[config.mk]
export PLATFORM = ihp-sg13g2
export DESIGN_NAME = accum_buffer_bank
export DESIGN_NICKNAME = d
export VERILOG_FILES = /design/src/rtl/accum_buffer_bank_pkg.sv /design/src/rtl/accum_buffer_bank_lane.sv /design/src/rtl/accum_buffer_bank.sv
export SDC_FILE = /design/constraint.sdc
export NUM_CORES = 2
export LEC_CHECK = 0
export ABC_AREA = 1
export BUFFER_PORTS_ARGS = -buffer_cell sg13g2_buf_2
export CAP_MARGIN = 20
export CORE_UTILIZATION = 56
export CTS_CLUSTER_SIZE = 6
export DETAILED_ROUTE_END_ITERATION = 10
export PLACE_DENSITY = 0.8
export SYNTH_ARGS = -nofsm -noshare
export SYNTH_HDL_FRONTEND = slang
export SYNTH_HIERARCHICAL = 1
export SYNTH_SLANG_ARGS = --single-unit
[constraint.sdc]
create_clock -name clk -period 5.16 [get_ports clk]
set_clock_uncertainty 0.05 [all_clocks]
set_input_delay 1.032 -clock clk [delete_from_list [all_inputs] [get_ports clk]]
set_output_delay 1.032 -clock clk [all_outputs]
set_load 0.1 [all_outputs]
[src/rtl/accum_buffer_bank_pkg.sv]
`default_nettype none
//==============================================================================
// Package  : accum_pkg -- shared types and arithmetic helpers for accum_buffer_bank
// Revision : 1.0
//==============================================================================
package accum_pkg;

   localparam int MAX_W = 64;

   typedef enum logic [0:0] {
      CLR_IDLE = 1'b0,
      CLR_RUN  = 1'b1
   } clr_state_e;

   // Widen an in_w-bit value held in the low bits of x; bits above in_w are ignored.
   function automatic logic [MAX_W-1:0] ext_in(input logic [MAX_W-1:0] x,
                                                input int               in_w,
                                                input logic             sgn);
      logic [MAX_W-1:0] hi_mask;
      logic             msb;
      hi_mask = ~((MAX_W'(1) << in_w) - MAX_W'(1));
      msb     = sgn & (|(x & (MAX_W'(1) << (in_w - 1))));
      return msb ? (x | hi_mask) : (x & ~hi_mask);
   endfunction

   // acc_w-bit two's complement add clamped to the signed range; upper bits are don't-care.
   function automatic logic [MAX_W-1:0] sat_add(input  logic [MAX_W-1:0] a,
                                                 input  logic [MAX_W-1:0] b,
                                                 input  int               acc_w,
                                                 output logic             sat);
      logic [MAX_W-1:0] s;
      logic [MAX_W-1:0] sign_bit;
      logic             sa, sb, ss;
      sign_bit = MAX_W'(1) << (acc_w - 1);
      s        = a + b;
      sa       = |(a & sign_bit);
      sb       = |(b & sign_bit);
      ss       = |(s & sign_bit);
      sat      = (sa == sb) && (ss != sa);
      if (sat) begin
         s = sa ? sign_bit : (sign_bit - MAX_W'(1));
      end
      return s;
   endfunction

endpackage : accum_pkg
`default_nettype wire

[src/rtl/accum_buffer_bank_lane.sv]
`default_nettype none
//==============================================================================
// Module   : accum_lane -- one column's two buffers of DEPTH accumulator rows
// Revision : 1.0
//==============================================================================
module accum_lane
   import accum_pkg::*;
#(
   parameter  int IN_W      = 16,
   parameter  int ACC_W     = 32,
   parameter  int DEPTH     = 4,
   parameter  int IN_SIGNED = 1,
   localparam int AW        = $clog2(DEPTH)
) (
   input  logic             clk,
   input  logic             reset,
   input  logic             wr_en,
   input  logic             wr_mode,
   input  logic             wr_buf,
   input  logic [AW-1:0]    wr_addr,
   input  logic [IN_W-1:0]  wr_data,
   input  logic             clr_en,
   input  logic             clr_buf,
   input  logic [AW-1:0]    clr_addr,
   input  logic             rd_buf,
   input  logic [AW-1:0]    rd_addr,
   output logic [ACC_W-1:0] old_row,
   output logic [ACC_W-1:0] new_row,
   output logic [ACC_W-1:0] rd_row
`ifdef ACCUM_SAT_EN
   ,
   output logic             sat_evt
`endif
);

   logic [ACC_W-1:0] r_mem [2][DEPTH];
   logic [ACC_W-1:0] w_ext;
   logic [ACC_W-1:0] w_sum;
`ifdef ACCUM_SAT_EN
   logic             w_sat;
`endif

   assign old_row = r_mem[wr_buf][wr_addr];
   assign rd_row  = r_mem[rd_buf][rd_addr];

   always_comb begin
      w_ext = ACC_W'(ext_in(MAX_W'(wr_data), IN_W, IN_SIGNED != 0));
`ifdef ACCUM_SAT_EN
      w_sum = ACC_W'(sat_add(MAX_W'(old_row), MAX_W'(w_ext), ACC_W, w_sat));
`else
      w_sum = old_row + w_ext;
`endif
      new_row = wr_mode ? w_sum : w_ext;
   end

`ifdef ACCUM_SAT_EN
   assign sat_evt = wr_en & wr_mode & w_sat;
`endif

   // The clear engine never targets the buffer being written, so the two updates never collide.
   always_ff @(posedge clk or posedge reset) begin
      if (reset) begin
         for (int b = 0; b < 2; b++) begin
            for (int r = 0; r < DEPTH; r++) begin
               r_mem[b][r] <= '0;
            end
         end
      end else begin
         if (wr_en) begin
            r_mem[wr_buf][wr_addr] <= new_row;
         end
         if (clr_en) begin
            r_mem[clr_buf][clr_addr] <= '0;
         end
      end
   end

endmodule : accum_lane
`default_nettype wire

[src/rtl/accum_buffer_bank.sv]
`default_nettype none
//==============================================================================
// Module   : accum_buffer_bank -- double-buffered accumulator bank with clear engine;
//            define ACCUM_SAT_EN for saturating accumulate and the sat_flag port
// Revision : 1.0
//==============================================================================
module accum_buffer_bank
   import accum_pkg::*;
#(
   parameter  int NUM_COLS        = 2,
   parameter  int IN_W            = 16,
   parameter  int ACC_W           = 32,
   parameter  int DEPTH           = 4,
   parameter  int IN_SIGNED       = 1,
   parameter  int BYPASS_READ_NEW = 1,
   localparam int AW              = $clog2(DEPTH)
) (
   input  logic                      clk,
   input  logic                      reset,
   input  logic                      wr_valid,
   output logic                      wr_ready,
   input  logic                      wr_mode,
   input  logic                      wr_buf,
   input  logic [AW-1:0]             wr_addr,
   input  logic [NUM_COLS*IN_W-1:0]  wr_data,
   output logic                      wr_res_vld,
   output logic [NUM_COLS*ACC_W-1:0] wr_res,
   input  logic                      rd_en,
   input  logic                      rd_buf,
   input  logic [AW-1:0]             rd_addr,
   output logic                      rd_vld,
   output logic [NUM_COLS*ACC_W-1:0] rd_data,
   input  logic                      clr_start,
   input  logic                      clr_buf,
   output logic                      clr_busy
`ifdef ACCUM_SAT_EN
   ,
   output logic                      sat_flag
`endif
);

   clr_state_e                r_clr_state;
   logic                      r_clr_buf;
   logic [AW-1:0]             r_clr_ptr;
   logic                      w_accept;
   logic                      w_clr_en;
   logic [NUM_COLS*ACC_W-1:0] w_old;
   logic [NUM_COLS*ACC_W-1:0] w_new;
   logic [NUM_COLS*ACC_W-1:0] w_rd;
`ifdef ACCUM_SAT_EN
   logic [NUM_COLS-1:0]       w_sat_evt;
   logic                      r_sat_flag;
`endif

   assign w_clr_en = (r_clr_state == CLR_RUN);
   assign wr_ready = !w_clr_en || (wr_buf != r_clr_buf);
   assign w_accept = wr_valid && wr_ready;
   assign clr_busy = w_clr_en;

   for (genvar c = 0; c < NUM_COLS; c++) begin : g_lane
      accum_lane #(
         .IN_W      (IN_W),
         .ACC_W     (ACC_W),
         .DEPTH     (DEPTH),
         .IN_SIGNED (IN_SIGNED)
      ) u_lane (
         .clk      (clk),
         .reset    (reset),
         .wr_en    (w_accept),
         .wr_mode  (wr_mode),
         .wr_buf   (wr_buf),
         .wr_addr  (wr_addr),
         .wr_data  (wr_data[c*IN_W +: IN_W]),
         .clr_en   (w_clr_en),
         .clr_buf  (r_clr_buf),
         .clr_addr (r_clr_ptr),
         .rd_buf   (rd_buf),
         .rd_addr  (rd_addr),
         .old_row  (w_old[c*ACC_W +: ACC_W]),
         .new_row  (w_new[c*ACC_W +: ACC_W]),
         .rd_row   (w_rd[c*ACC_W +: ACC_W])
`ifdef ACCUM_SAT_EN
         ,
         .sat_evt  (w_sat_evt[c])
`endif
      );
   end

   // A clr_start arriving with a same-buffer write lets that write land first; the clear begins next cycle.
   always_ff @(posedge clk or posedge reset) begin
      if (reset) begin
         r_clr_state <= CLR_IDLE;
         r_clr_buf   <= 1'b0;
         r_clr_ptr   <= '0;
      end else begin
         case (r_clr_state)
            CLR_IDLE: begin
               if (clr_start) begin
                  r_clr_state <= CLR_RUN;
                  r_clr_buf   <= clr_buf;
                  r_clr_ptr   <= '0;
               end
            end
            CLR_RUN: begin
               if (r_clr_ptr == AW'(DEPTH - 1)) begin
                  r_clr_state <= CLR_IDLE;
                  r_clr_ptr   <= '0;
               end else begin
                  r_clr_ptr <= r_clr_ptr + 1'b1;
               end
            end
            default: r_clr_state <= CLR_IDLE;
         endcase
      end
   end

   always_ff @(posedge clk or posedge reset) begin
      if (reset) begin
         wr_res_vld <= 1'b0;
         wr_res     <= '0;
         rd_vld     <= 1'b0;
         rd_data    <= '0;
      end else begin
         wr_res_vld <= w_accept;
         if (w_accept) begin
            wr_res <= (BYPASS_READ_NEW != 0) ? w_new : w_old;
         end
         rd_vld <= rd_en;
         if (rd_en) begin
            rd_data <= w_rd;
         end
      end
   end

`ifdef ACCUM_SAT_EN
   always_ff @(posedge clk or posedge reset) begin
      if (reset) begin
         r_sat_flag <= 1'b0;
      end else begin
         r_sat_flag <= r_sat_flag | (|w_sat_evt);
      end
   end
   assign sat_flag = r_sat_flag;
`endif

endmodule : accum_buffer_bank
`default_nettype wire

[ihp-sg13g2_excerpts/config.mk]
# Excerpt of ihp-sg13g2/config.mk
# A value set with ?= is a default, which the design's own settings replace.
export DONT_USE_CELLS += \
sg13g2_lgcp_1 \
sg13g2_sighold \
sg13g2_slgcp_1 \
sg13g2_dfrbp_2
export MIN_ROUTING_LAYER    ?= Metal2
export MAX_ROUTING_LAYER    ?= Metal5
[ihp-sg13g2_excerpts/tech.lef]
# Excerpt of ihp-sg13g2/lef/sg13g2_tech.lef
LAYER Metal1
  TYPE ROUTING ;
  DIRECTION HORIZONTAL ;
  PITCH 0.42 ;
  WIDTH 0.16 ;
END Metal1
LAYER Metal2
  TYPE ROUTING ;
  DIRECTION VERTICAL ;
  PITCH 0.48 ;
  WIDTH 0.20 ;
END Metal2
LAYER Metal3
  TYPE ROUTING ;
  DIRECTION HORIZONTAL ;
  PITCH 0.42 ;
  WIDTH 0.20 ;
END Metal3
LAYER Metal4
  TYPE ROUTING ;
  DIRECTION VERTICAL ;
  PITCH 0.48 ;
  WIDTH 0.20 ;
END Metal4
LAYER Metal5
  TYPE ROUTING ;
  DIRECTION HORIZONTAL ;
  PITCH 0.42 ;
  WIDTH 0.20 ;
END Metal5
# Excerpt of ihp-sg13g2/lef/sg13g2_stdcell.lef
SITE CoreSite
  CLASS CORE ;
  SIZE 0.48 BY 3.78 ;
END CoreSite
[ihp-sg13g2_excerpts/setRC.tcl]
# Excerpt of ihp-sg13g2/setRC.tcl
# Resistance in kohm and capacitance in pF, per um of wire. Final timing uses extracted values instead.
set_layer_rc -layer Metal2 -resistance 2.53519E-03 -capacitance 1.69121E-04
set_layer_rc -layer Metal3 -resistance 1.54329E-03 -capacitance 1.82832E-04
set_layer_rc -layer Metal4 -resistance 6.31424E-04 -capacitance 1.66454E-04
set_layer_rc -layer Metal5 -resistance 6.84051E-04 -capacitance 8.57431E-05
set_wire_rc -signal -resistance 2.07259E-03 -capacitance 1.73072E-04
set_wire_rc -clock -resistance 2.48603E-03 -capacitance 1.44812E-04
[ihp-sg13g2_excerpts/cells.lib]
/* Parts of the Liberty data used for synthesis and timing (excerpt, values as in the source).
   Cells: for some kinds of gate, the type with the most total area after synthesis. Some cells of
   the worst setup path after synthesis are included. Some of that path's arcs have their delay
   table, with only the index points near the path's slews and loads. The other tables are samples,
   cut to their first index points. Everything else is left out. */
/* ihp-sg13g2/lib/sg13g2_stdcell_typ_1p20V_25C.lib */
library (sg13g2_stdcell_typ_1p20V_25C) {
  delay_model : table_lookup;
  capacitive_load_unit (1,pf);
  leakage_power_unit : "1pW";
  time_unit : "1ns";
  voltage_unit : "1V";
  nom_temperature : 25;
  nom_voltage : 1.2;
  operating_conditions (sg13g2_stdcell_typ_1p20V_25C) {
    process : 1;
    temperature : 25;
    voltage : 1.2;
  }
  power_lut_template (POWER_7x7ds1) {
    variable_1 : input_transition_time;
    variable_2 : total_output_net_capacitance;
  }
  lu_table_template (TIMING_DELAY_7x7ds1) {
    variable_1 : input_net_transition;
    variable_2 : total_output_net_capacitance;
  }
  power_lut_template (passive_POWER_7x1ds1) {
    variable_1 : input_transition_time;
  }
  cell (sg13g2_a21oi_1) {
    area : 9.072;
    cell_leakage_power : 114.477;
    pin (Y) {
      direction : "output";
      function : "!((A1*A2)+B1)";
      internal_power () {
        related_pin : "B1";
        rise_power (POWER_7x7ds1) {
          index_1 ("0.0186, 0.0966, 0.174");
          index_2 ("0.001, 0.0234, 0.039");
          values ( \
            "0.00220478, 0.00264468, 0.0026041", \
            "0.00214634, 0.00240001, 0.00244723", \
            "0.00229774, 0.00232475, 0.00238325" \
          );
        }
      }
    }
    pin (A1) {
      direction : "input";
      capacitance : 0.00301392;
      rise_capacitance : 0.00298592;
      fall_capacitance : 0.00304192;
    }
    pin (A2) {
      direction : "input";
      capacitance : 0.00304949;
      rise_capacitance : 0.00309582;
      fall_capacitance : 0.00300316;
    }
    pin (B1) {
      direction : "input";
      capacitance : 0.00287829;
      rise_capacitance : 0.0029488;
      fall_capacitance : 0.00280779;
    }
  }
  cell (sg13g2_and3_1) {
    area : 12.7008;
    pin (X) {
      direction : "output";
      function : "(A*B*C)";
      timing () {
        related_pin : "A";
        timing_sense : positive_unate;
        timing_type : combinational;
        cell_fall (TIMING_DELAY_7x7ds1) {
          index_1 ("0.0186, 0.0966, 0.174");
          index_2 ("0.001, 0.0234");
          values ( \
            "0.0603311, 0.11736", \
            "0.0950463, 0.153547", \
            "0.117302, 0.177467" \
          );
        }
      }
    }
    pin (A) {
      direction : "input";
      capacitance : 0.00253572;
      rise_capacitance : 0.0025286;
      fall_capacitance : 0.00254283;
    }
    pin (B) {
      direction : "input";
      capacitance : 0.00251441;
      rise_capacitance : 0.00255653;
      fall_capacitance : 0.00247229;
    }
    pin (C) {
      direction : "input";
      capacitance : 0.00252248;
      rise_capacitance : 0.00257661;
      fall_capacitance : 0.00246835;
    }
  }
  cell (sg13g2_buf_8) {
    area : 23.5872;
    pin (X) {
      direction : "output";
      function : "A";
      timing () {
        related_pin : "A";
        timing_sense : positive_unate;
        timing_type : combinational;
        cell_rise (TIMING_DELAY_7x7ds1) {
          index_1 ("0.0186, 0.0966, 0.174");
          index_2 ("0.001, 0.1872");
          values ( \
            "0.0558704, 0.128711", \
            "0.0936785, 0.167695", \
            "0.118276, 0.194256" \
          );
        }
      }
    }
    pin (A) {
      direction : "input";
      capacitance : 0.00856578;
      rise_capacitance : 0.00870885;
      fall_capacitance : 0.00842272;
    }
  }
  cell (sg13g2_dfrbpq_1) {
    area : 48.9888;
    cell_leakage_power : 510.516;
    pin (Q) {
      direction : "output";
      function : "IQ";
    }
    pin (CLK) {
      direction : "input";
      capacitance : 0.00276968;
      rise_capacitance : 0.00296935;
      fall_capacitance : 0.00253673;
      internal_power () {
        rise_power (passive_POWER_7x1ds1) {
          index_1 ("0.0186, 0.0966, 0.174");
          values ( \
            "0.0110468, 0.0106605, 0.0106869" \
          );
        }
      }
    }
    pin (D) {
      direction : "input";
      capacitance : 0.00141962;
      rise_capacitance : 0.00140953;
      fall_capacitance : 0.00142972;
    }
    pin (RESET_B) {
      direction : "input";
      capacitance : 0.00508666;
      rise_capacitance : 0.00509659;
      fall_capacitance : 0.00507838;
    }
    ff (IQ,IQN) {
      clear : "RESET_B'";
      clocked_on : "CLK";
      next_state : "D";
    }
  }
  cell (sg13g2_inv_1) {
    area : 5.4432;
    cell_leakage_power : 63.0032;
    pin (Y) {
      direction : "output";
      function : "!(A)";
    }
    pin (A) {
      direction : "input";
      capacitance : 0.00286745;
      rise_capacitance : 0.0029192;
      fall_capacitance : 0.00281571;
    }
  }
  cell (sg13g2_nand2_1) {
    area : 7.2576;
    cell_leakage_power : 81.2456;
    pin (Y) {
      direction : "output";
      function : "!(A*B)";
    }
    pin (A) {
      direction : "input";
      capacitance : 0.00288593;
      rise_capacitance : 0.00292764;
      fall_capacitance : 0.00284422;
    }
    pin (B) {
      direction : "input";
      capacitance : 0.00297812;
      rise_capacitance : 0.00309603;
      fall_capacitance : 0.0028602;
    }
  }
  cell (sg13g2_nand3_1) {
    area : 9.072;
    pin (Y) {
      direction : "output";
      function : "!(A*B*C)";
      timing () {
        related_pin : "A";
        timing_sense : negative_unate;
        timing_type : combinational;
        cell_fall (TIMING_DELAY_7x7ds1) {
          index_1 ("0.0186, 0.0966");
          index_2 ("0.001, 0.0234");
          values ( \
            "0.0439296, 0.180243", \
            "0.0694206, 0.217081" \
          );
        }
      }
    }
    pin (A) {
      direction : "input";
      capacitance : 0.00287977;
      rise_capacitance : 0.00291574;
      fall_capacitance : 0.0028438;
    }
    pin (B) {
      direction : "input";
      capacitance : 0.00300949;
      rise_capacitance : 0.00311491;
      fall_capacitance : 0.00290407;
    }
    pin (C) {
      direction : "input";
      capacitance : 0.00297917;
      rise_capacitance : 0.00310025;
      fall_capacitance : 0.00285809;
    }
  }
  cell (sg13g2_nor3_2) {
    area : 16.3296;
    pin (Y) {
      direction : "output";
      function : "!(A+B+C)";
      timing () {
        related_pin : "B";
        timing_sense : negative_unate;
        timing_type : combinational;
        cell_rise (TIMING_DELAY_7x7ds1) {
          index_1 ("0.0186, 0.0966, 0.174");
          index_2 ("0.001, 0.0468");
          values ( \
            "0.0646975, 0.269395", \
            "0.0892436, 0.298488", \
            "0.103805, 0.324675" \
          );
        }
      }
    }
    pin (A) {
      direction : "input";
      capacitance : 0.00575969;
      rise_capacitance : 0.00569391;
      fall_capacitance : 0.00582547;
    }
    pin (B) {
      direction : "input";
      capacitance : 0.0057518;
      rise_capacitance : 0.00575015;
      fall_capacitance : 0.00575344;
    }
    pin (C) {
      direction : "input";
      capacitance : 0.00557185;
      rise_capacitance : 0.00574315;
      fall_capacitance : 0.00540054;
    }
  }
  cell (sg13g2_o21ai_1) {
    area : 9.072;
    cell_leakage_power : 126.64;
    pin (Y) {
      direction : "output";
      function : "!((A1+A2)*B1)";
      timing () {
        related_pin : "A1";
        timing_sense : negative_unate;
        timing_type : combinational;
        cell_rise (TIMING_DELAY_7x7ds1) {
          index_1 ("0.0186, 0.0966");
          index_2 ("0.001, 0.0234, 0.039");
          values ( \
            "0.0668415, 0.223627, 0.330984", \
            "0.0953483, 0.256032, 0.363672" \
          );
        }
      }
    }
    pin (A1) {
      direction : "input";
      capacitance : 0.00337155;
      rise_capacitance : 0.00346418;
      fall_capacitance : 0.00327892;
    }
    pin (A2) {
      direction : "input";
      capacitance : 0.0033406;
      rise_capacitance : 0.00352754;
      fall_capacitance : 0.00315366;
    }
    pin (B1) {
      direction : "input";
      capacitance : 0.00320963;
      rise_capacitance : 0.00329962;
      fall_capacitance : 0.00311964;
    }
  }
}
[Word-level counts from Yosys, hierarchy flattened]
Index checks and enable logic that the tools add are counted.
Cells by class
  mux-type cells: 48
  bitwise operators: 10
  add/subtract/negate cells: 3
  $lt $le $gt $ge: 10
  equal/unequal tests: 3
  reduce and logical (&&, ||, !) cells: 8
Operator list (number)
  two-way mux 128 bit: 14
  two-way mux 256 bit: 4
  bitwise AND 256 bit: 2
  bitwise mux 256 bit: 2
  two-way mux 32 bit: 14
  binary-select mux 32 bit (select 2 bit): 4
  demux 128 bit (select 1 bit): 2
  NOT 256 bit: 1
  demux 32 bit (select 2 bit): 2
  adder 32 bit: 2
  >= comparator 3 bit, second input constant: 3
  NOT 2 -> 3 bit: 3
  >= comparator 2 bit, second input constant: 3
  less-than comparator 3 x 1 -> 1 bit, second input constant: 2
  NOT 1 -> 2 bit: 3
  logical AND 1 bit: 5
  less-than comparator 2 x 1 -> 1 bit, second input constant: 2
  two-way mux 2 bit: 2
  one-hot mux 2 bit (2 select lines): 1
  adder 2 x 1 -> 2 bit, second input constant: 1
  == test 2 bit, second input constant: 1
  two-way mux 1 bit: 2
  inequality test 2 bit, second input constant: 1
  one-hot mux 1 bit (2 select lines): 1
  5 further kinds: 5
Storage, ports and cells
  register bits after elaboration: 646
  input bits: 45

[Depth between registers and ports, before layout]
  word-level depth: 13
  mapped depth: 40
  mapped depth without buffers: 37

[By module]
The synthesis kept the hierarchy.
Modules (own cells, without submodules)
  accum_lane at g_lane[0].u_lane: area an instance 29351.1 um^2, cells an instance 2185, instances 1, sequential area each 12541.1 um^2
  accum_lane at g_lane[1].u_lane: area an instance 29350.8 um^2, cells an instance 2188, instances 1, sequential area each 12541.1 um^2
  accum_buffer_bank: area an instance 10039.1 um^2, cells an instance 434, instances 1, sequential area each 6564.5 um^2

[Worst setup path after synthesis]
No wires, ideal clock.
  path type: input -> register
  start point: input port wr_buf
  end point: register wr_res[60]
  stages: 39
  setup time: 0.118 ns
  arrival: 3.529 ns
  required time: 4.992 ns
  slack: 1.463 ns
  path through: buf_16 buf_16 nor3_2 buf_8 nand2_2 nand2_2 nor2_2 nand2_2 nand2_2 o21ai_1 nand2_2 nand2_2 nand3_1 nand2_2 nand3_1 nand2_2 nand3_1 nand2_2 (+3 left out) nand2_2 nand2_2 nand2_2 nand3_1 nand2_2 nand2_2 nand2_2 nand3_1 nand2_2 nand3_1 nand2_2 nand2_1 and3_1 nor3_2 buf_8 nand2b_1 nand3_1 nand2_1
Between the ends
  longest elaborated chain between the ends: 9
RTL lines
  start, declared: line accum_buffer_bank.sv:23  | input logic wr_buf,
  NOT 1 -> 2 bit (not written as such): line accum_buffer_bank_lane.sv:43  | assign old_row = r_mem[wr_buf][wr_addr];
  two-way mux 128 bit (not written as such) (3 in series): line accum_buffer_bank_lane.sv:43
  binary-select mux 32 bit (select 2 bit): line accum_buffer_bank_lane.sv:43
  two-way mux 32 bit (not written as such) (2 in series): line accum_buffer_bank_lane.sv:43
  named net w_old[32]: line accum_buffer_bank.sv:47  | logic [NUM_COLS*ACC_W-1:0] w_old;
  adder 32 bit: line accum_buffer_bank_lane.sv:51  | w_sum = old_row + w_ext;
  two-way mux 32 bit: line accum_buffer_bank_lane.sv:53  | new_row = wr_mode ? w_sum : w_ext;
  named net w_new[60]: line accum_buffer_bank.sv:48  | logic [NUM_COLS*ACC_W-1:0] w_new;
  end signal, assigned: line accum_buffer_bank.sv:126  | wr_res <= (BYPASS_READ_NEW != 0) ? w_new : w_old;
  end, declared: line accum_buffer_bank.sv:27  | output logic [NUM_COLS*ACC_W-1:0] wr_res,
The timed path passes the listed nets, and every way through them passes these cells. The select of a mux whose other input is x is not followed.
A chain may end at the register's enable or synchronous reset.

[Worst setup path in the final report]
  start point: input port wr_buf
  end point: register g_lane[0].u_lane/r_mem[184] (netlist bit)
Between the ends
  longest elaborated chain between the ends: 13
RTL lines
  NOT 1 -> 2 bit (not written as such) (*): line accum_buffer_bank_lane.sv:43
  two-way mux 128 bit (not written as such) (*) (3 in series): line accum_buffer_bank_lane.sv:43
  binary-select mux 32 bit (select 2 bit) (*): line accum_buffer_bank_lane.sv:43
  two-way mux 32 bit (not written as such) (*) (2 in series): line accum_buffer_bank_lane.sv:43
  named net w_old[8]: line accum_buffer_bank.sv:47
  adder 32 bit (*): line accum_buffer_bank_lane.sv:51
  two-way mux 32 bit (*): line accum_buffer_bank_lane.sv:53
  named net w_new[24]: line accum_buffer_bank.sv:48
  bitwise mux 256 bit (*): line accum_buffer_bank_lane.sv:70  | r_mem[wr_buf][wr_addr] <= new_row;
  two-way mux 256 bit (*): line accum_buffer_bank_lane.sv:69  | if (wr_en) begin
  bitwise AND 256 bit (no line)
  two-way mux 256 bit (*): line accum_buffer_bank_lane.sv:72  | if (clr_en) begin
  end signal, assigned by index: line accum_buffer_bank_lane.sv:70
  end, declared: line accum_buffer_bank_lane.sv:36  | logic [ACC_W-1:0] r_mem [2][DEPTH];
The timed path passes the listed nets; every way through them passes the cells marked *. The select of a mux whose other input is x is not followed.

[Cells and area after synthesis, for the excerpt's cell types]
Instances and area
  dfrbpq_1: number 646, area of all instances 31646.8 um^2
  a21oi_1: number 795, area of all instances 7212.2 um^2
  o21ai_1: number 681, area of all instances 6178.0 um^2
  inv_1: number 563, area of all instances 3064.5 um^2
  nand2_1: number 402, area of all instances 2917.6 um^2
  nand3_1: number 142, area of all instances 1288.2 um^2
  buf_8: number 21, area of all instances 495.3 um^2
  nor3_2: number 14, area of all instances 228.6 um^2
  and3_1: number 5, area of all instances 63.5 um^2
  types not in the excerpt (27): number 1538, area of all instances 15646.2 um^2
  all cells: number 4807, area of all instances 68741.0 um^2

[Cell delays on the worst setup path before layout]
No wires, ideal clock.
Launch
  path type: input -> register
  input arrival: 1.0320 ns
Arcs
  buf_16: arc A -> X, edges fall -> fall, input transition 0.0000 ns, load 0.0414 pF, arc delay 0.0615 ns
  buf_16: arc A -> X, edges fall -> fall, input transition 0.0231 ns, load 0.0398 pF, arc delay 0.0722 ns
  nor3_2: arc B -> Y, edges fall -> rise, input transition 0.0236 ns, load 0.0087 pF, arc delay 0.1008 ns
  buf_8: arc A -> X, edges rise -> rise, input transition 0.0909 ns, load 0.0171 pF, arc delay 0.0973 ns
  nand2_2: arc A -> Y, edges rise -> fall, input transition 0.0255 ns, load 0.0055 pF, arc delay 0.0397 ns
  nand2_2: arc A -> Y, edges fall -> rise, input transition 0.0333 ns, load 0.0058 pF, arc delay 0.0313 ns
  nor2_2: arc B -> Y, edges rise -> fall, input transition 0.0366 ns, load 0.0055 pF, arc delay 0.0307 ns
  nand2_2: arc A -> Y, edges fall -> rise, input transition 0.0241 ns, load 0.0086 pF, arc delay 0.0330 ns
  nand2_2: arc A -> Y, edges rise -> fall, input transition 0.0330 ns, load 0.0090 pF, arc delay 0.0498 ns
  o21ai_1: arc A1 -> Y, edges fall -> rise, input transition 0.0413 ns, load 0.0113 pF, arc delay 0.1480 ns
  nand2_2: arc A -> Y, edges rise -> fall, input transition 0.1474 ns, load 0.0110 pF, arc delay 0.0863 ns
  nand2_2: arc A -> Y, edges fall -> rise, input transition 0.0657 ns, load 0.0059 pF, arc delay 0.0403 ns
  (+15 left out)
  nand2_2: arc A -> Y, edges fall -> rise, input transition 0.0421 ns, load 0.0088 pF, arc delay 0.0385 ns
  nand3_1: arc A -> Y, edges rise -> fall, input transition 0.0406 ns, load 0.0055 pF, arc delay 0.0791 ns
  nand2_2: arc A -> Y, edges fall -> rise, input transition 0.0749 ns, load 0.0080 pF, arc delay 0.0466 ns
  nand3_1: arc A -> Y, edges rise -> fall, input transition 0.0373 ns, load 0.0083 pF, arc delay 0.0956 ns
  nand2_2: arc A -> Y, edges fall -> rise, input transition 0.1025 ns, load 0.0088 pF, arc delay 0.0553 ns
  nand2_1: arc A -> Y, edges rise -> fall, input transition 0.0439 ns, load 0.0056 pF, arc delay 0.0580 ns
  and3_1: arc A -> X, edges fall -> fall, input transition 0.0492 ns, load 0.0054 pF, arc delay 0.0853 ns
  nor3_2: arc C -> Y, edges fall -> rise, input transition 0.0303 ns, load 0.0087 pF, arc delay 0.0848 ns
  buf_8: arc A -> X, edges rise -> rise, input transition 0.0965 ns, load 0.0482 pF, arc delay 0.1124 ns
  nand2b_1: arc A_N -> Y, edges rise -> rise, input transition 0.0403 ns, load 0.0031 pF, arc delay 0.0675 ns
  nand3_1: arc C -> Y, edges rise -> fall, input transition 0.0321 ns, load 0.0029 pF, arc delay 0.0729 ns
  nand2_1: arc B -> Y, edges fall -> rise, input transition 0.0625 ns, load 0.0014 pF, arc delay 0.0423 ns
End of the path
  arrival: 3.5289 ns
  required time: 4.9916 ns
  slack: 1.4627 ns

==> implementation parameters <==
Parameter                              Value

Critical path
  Arr. time, crit path ... roughly 4.6 ns
  Number of gates on the worst path with buffers counted ... 28
  Worst Setup Path Type ... input port to flip-flop
  Worst Reg-to-Reg Cells ... 30
  Kind of cell adding the most delay to the critical path ... simple AND/OR/NAND/NOR gates
  Maximum fanout count along the critical path ... 8
  Most prevalent standard cell on the critical path ... sg13g2_nand2_2
  Kind of capture point of the worst setup path ... flip-flop
  Delay contributed by the slowest stage of the critical path ... between 0.4 and 0.5 ns
  Minimum setup slack among reg-to-reg paths ... approximately 1.9 ns
  Standard cell with the maximum stage delay on the critical path ... sg13g2_o21ai_1
  Type of element launching the critical path ... input port
  Startpoint of the most critical register-to-register path ... g_lane[0].u_lane/r_mem[64]$_DFF_PP0_
  R2R Path End ... g_lane[0].u_lane/r_mem[184]$_DFF_PP0_
  Buffering stage count on the worst path with inverters included ... 6
  Data required time at the worst endpoint ... approximately 5.3 ns

Synthesis
  Main combinational cell family by area after synthesis ... compound AO/OA/AOI/OAI gates
  Simple-gate share of the synthesized area ... 14.4%
  Sequential cell area fraction in the yosys report ... about 46%
  Cell area after technology mapping ... roughly 0.069 mm²
  Multiplexer area fraction after synthesis ... 2.01%
  Compound-Gate Fraction of Synth Area ... roughly 25%
  Unique cell type count in the Yosys netlist ... 36
  Post-synthesis sequential element count ... 646
  Synthesized instance count ... between 4000 and 5000
  Total of warnings raised by yosys ... 5
  Synthesized Nets ... approximately 4900
  Xor-xnor portion of the synthesized cell area ... 1.48%
  Syn Area/Cell ... 14.3 µm²

Timing
  Normalized max-slew margin ... roughly three quarters
  Number of max-fanout violations in the final report ... 1
  Sum of negative setup slack ... 0 ns
  Unrepaired setup endpoints after global routing ... false
  Tcrit/Tclk final ... 85.6%
  Worst slew pin tran ... 0.597 ns
  Final hold violations ... 0
  Worst hold slack ... about 0.23 ns
  Minimum setup slack in the final design ... 0.741 ns
  Number of endpoints failing setup at the final stage ... 0
  Highest attainable clock frequency ... 0.226 GHz
  Max Transition Viols Final ... 0
  Min cycle time layout ... about 4.4 ns

Route
  DR vias/cell ... 7.22
  Routed vias ... approximately 38000
  Violation count after the first detailed-routing iteration ... ~3600
  Detail Route Antenna Nets ... 0
  Post-detailed-routing wire length ... between 150000 and 200000 µm
  Final routed wire length divided by cell count ... 34.1 µm
  Post-route DRC ... 0
  First-pass iteration count of the detailed router ... 5

Floorplan
  Die outline width ... approximately 390 µm
  Starting Density ... a little under three fifths
  Die H ... slightly below 400 µm
  Die area ... 0.149 mm²
  IO Pins ... 177
  Area of the core region ... 0.122 mm²
  Inserted tap cell count ... 0
  Number of core rows ... just over 90

Pwr
  Clk network pwr share ... approximately a quarter
  Overall power after layout ... between 20 and 25 mW
  Share of total power in combinational logic ... ~29%
  Switching power summed over all nets ... about 7.3 mW
  Static Leak ... about 3400 nW
  Internal power ... about 15 mW
  Worst-case vdd ir drop ... slightly below 0.008 V
  Power share of the sequential group ... between 40% and 50%
  Switching Fraction ... 32.4%
  Pwr per Cell Area ... about 300 mW/mm²

CTS
  Insertion delay to the later sink of the worst-skew pair ... ~0.36 ns
  Number of gates resized after CTS ... 0
  CTS Sinks ... roughly 650
  Clock buffer depth ... 3
  TritonCTS clock tree ... done
  Root buffer cell ... sg13g2_buf_16
  Clock-pin slew of the registers on the worst-case setup and hold paths ... 0.02 ns
  H-tree levels ... 4
  Number of CTS-inserted buffers ... 125
  Number of buffers inserted to repair setup after CTS ... 0
  Number of buffers inserted for hold repair after clock tree synthesis ... 0

Global route
  Wire length of the first global-routing pass ... 268000 µm
  Largest net degree at the start of global routing ... 17
  Antenna violations before repair ... 0
  Via count of the first global-routing pass ... ~35000
  Overall routing resource usage ... between 15 and 20%
  Residual overflow from global routing ... 0

Placement
  IO Port Bufs ... 176
  RD Place Congestion ... 0.529
  Cell area reported after detailed placement ... ~0.07 mm²
  HPWL after detailed placement ... 136000 µm
  Worst setup timing slack at the placement stage ... 0.473 ns

Outcome
  Result of the run ... complete, but fails checks
  Violations in the final reports ... fanout limit

Final layout
  Share of final-layout standard cells stronger than drive strength 1 ... a little over a tenth
  Final design instance area without fill ... between 0.07 and 0.08 mm²
  Fillers ... between 6000 and 7000
  Area growth from synthesis to layout ... 11.1%
  Multi-input gate area in the final layout ... roughly 0.029 mm²
  Antenna cell count ... 0
  Nets@finish ... between 5000 and 6000
  Storage element area ... between 0.03 and 0.04 mm²

Job
  Number of max-capacitance violations reported ... 0

Min path
  Hold Path Cell Cnt ... 2
  Hold WC Path Type ... flip-flop to flip-flop
  Worst min-delay path startpoint ... wr_res[43]$_DFFE_PP0P_
  WHS Endpoint ... wr_res[43]$_DFFE_PP0P_
metal layers:
layer / global-route usage [%] / wire [µm]
Metal5: 0.177 / 1390
Metal4: 1.86 / 20400
Metal3: 23.8 / 77500
Metal2: 36.9 / 80600
state kept, by name (all words and copies together), names as in the netlist:
register             flops
g_lane.u_lane/r_mem    512
wr_res_vld               1
r_clr_buf                1
wr_res                  64
rd_vld                   1
r_clr_ptr                2
rd_data                 64
clr_busy                 1
power groups by stage:
stage	sequential [mW]	clock [mW]	combinational [mW]
floorplan	11.8	0	3.70
global placement	10.6	0	6.30
detailed placement	10.7	0	6.46
CTS	10.6	5.29	6.53
global route	10.8	5.48	7.19
finish	10.7	5.31	6.62
Yosys cell counts (all sizes together):
library cell | count | share of area [%]
a21oi | 804 | 11
o21ai | 681 | 9.0
dfrbpq | 646 | 46
inv | 576 | 4.7
nand2 | 547 | 6.5
buf | 482 | 6.6
a22oi | 320 | 5.1
nor2 | 259 | 2.9
nand3 | 142 | 1.9
mux2 | 76 | 2.0
xnor2 | 61 | 1.3
nand4 | 57 | 0.90
nor2b | 35 | 0.57
nor3 | 33 | 0.58
nand2b | 27 | 0.38
or2 | 23 | 0.31
and2 | 16 | 0.21
xor2 | 9 | 0.19
and3 | 5 | 0.092
a221oi | 4 | 0.084
a21o | 3 | 0.055
nor4 | 1 | 0.016
cell families (layout without fill, tap and decap cells):
group	after synthesis	count (layout)
AND/OR/NAND/NOR	1145	1145
XOR/XNOR	70	70
buffers and inverters	1058	1528
multiplexers	76	76
flip-flops	646	646
AO/OA/AOI/OAI	1812	1812
metrics by stage:
stage               instances  utilization [%]
CTS                      5277             62.8
global placement         5147             58.0
finish                   5277             62.8
detailed placement       5147             58.0
floorplan                4807                -
global route             5277             62.8
how the worst max path moves through the flow:
stage	from	to	slack [ns]
2_1_floorplan	wr_buf	wr_res[60]$_DFFE_PP0P_	1.46
3_3_place_gp	wr_addr[0]	g_lane[0].u_lane/r_mem[24]$_DFF_PP0_	0.59
3_5_place_dp	wr_buf	g_lane[0].u_lane/r_mem[184]$_DFF_PP0_	0.47
4_1_cts	wr_buf	g_lane[0].u_lane/r_mem[184]$_DFF_PP0_	0.84
5_1_grt	wr_buf	g_lane[0].u_lane/r_mem[184]$_DFF_PP0_	0.47
6_report	wr_buf	g_lane[0].u_lane/r_mem[184]$_DFF_PP0_	0.74
worst min-delay path: cells and delay by family, from the launching register on:
kind | cells | cell delay, ns
DFF | 1 | 0.18
and+or+nand+nor | 2 | 0.08
cell type report:
class                           instances  area share [%]
Sequential cell                       646            41.4
Multi-Input combinational cell       3103            38.5
Timing Repair Buffer                  822            8.25
Clock buffer                          129            7.66
Inverter                              576            4.19
Clock inverter                          1         0.00950
cells in the final DEF (no fill, tap or decap):
cell and count:
sg13g2_a21o_1 3, sg13g2_nand2b_1 24, sg13g2_a221oi_1 4, sg13g2_buf_1 635, sg13g2_nor2_1 221, sg13g2_inv_2 9
sg13g2_a21oi_2 9, sg13g2_nand4_1 57, sg13g2_nor3_1 19, sg13g2_nor3_2 14, sg13g2_nand3_1 142, sg13g2_o21ai_1 681
sg13g2_nor2_2 38, sg13g2_buf_2 187, sg13g2_inv_1 561, sg13g2_xnor2_1 61, sg13g2_a21oi_1 795, sg13g2_and2_1 16
sg13g2_buf_16 129, sg13g2_xor2_1 9, sg13g2_inv_4 5, sg13g2_and3_1 5, sg13g2_inv_8 2, sg13g2_dfrbpq_1 646
sg13g2_nand2b_2 3, sg13g2_a22oi_1 320, sg13g2_or2_2 2, sg13g2_nor2b_1 15, sg13g2_nand2_1 402, sg13g2_mux2_1 76
sg13g2_nand2_2 145, sg13g2_nor4_1 1, sg13g2_or2_1 21, sg13g2_nor2b_2 20
Note: power is estimated with default switching activity, not from simulation.
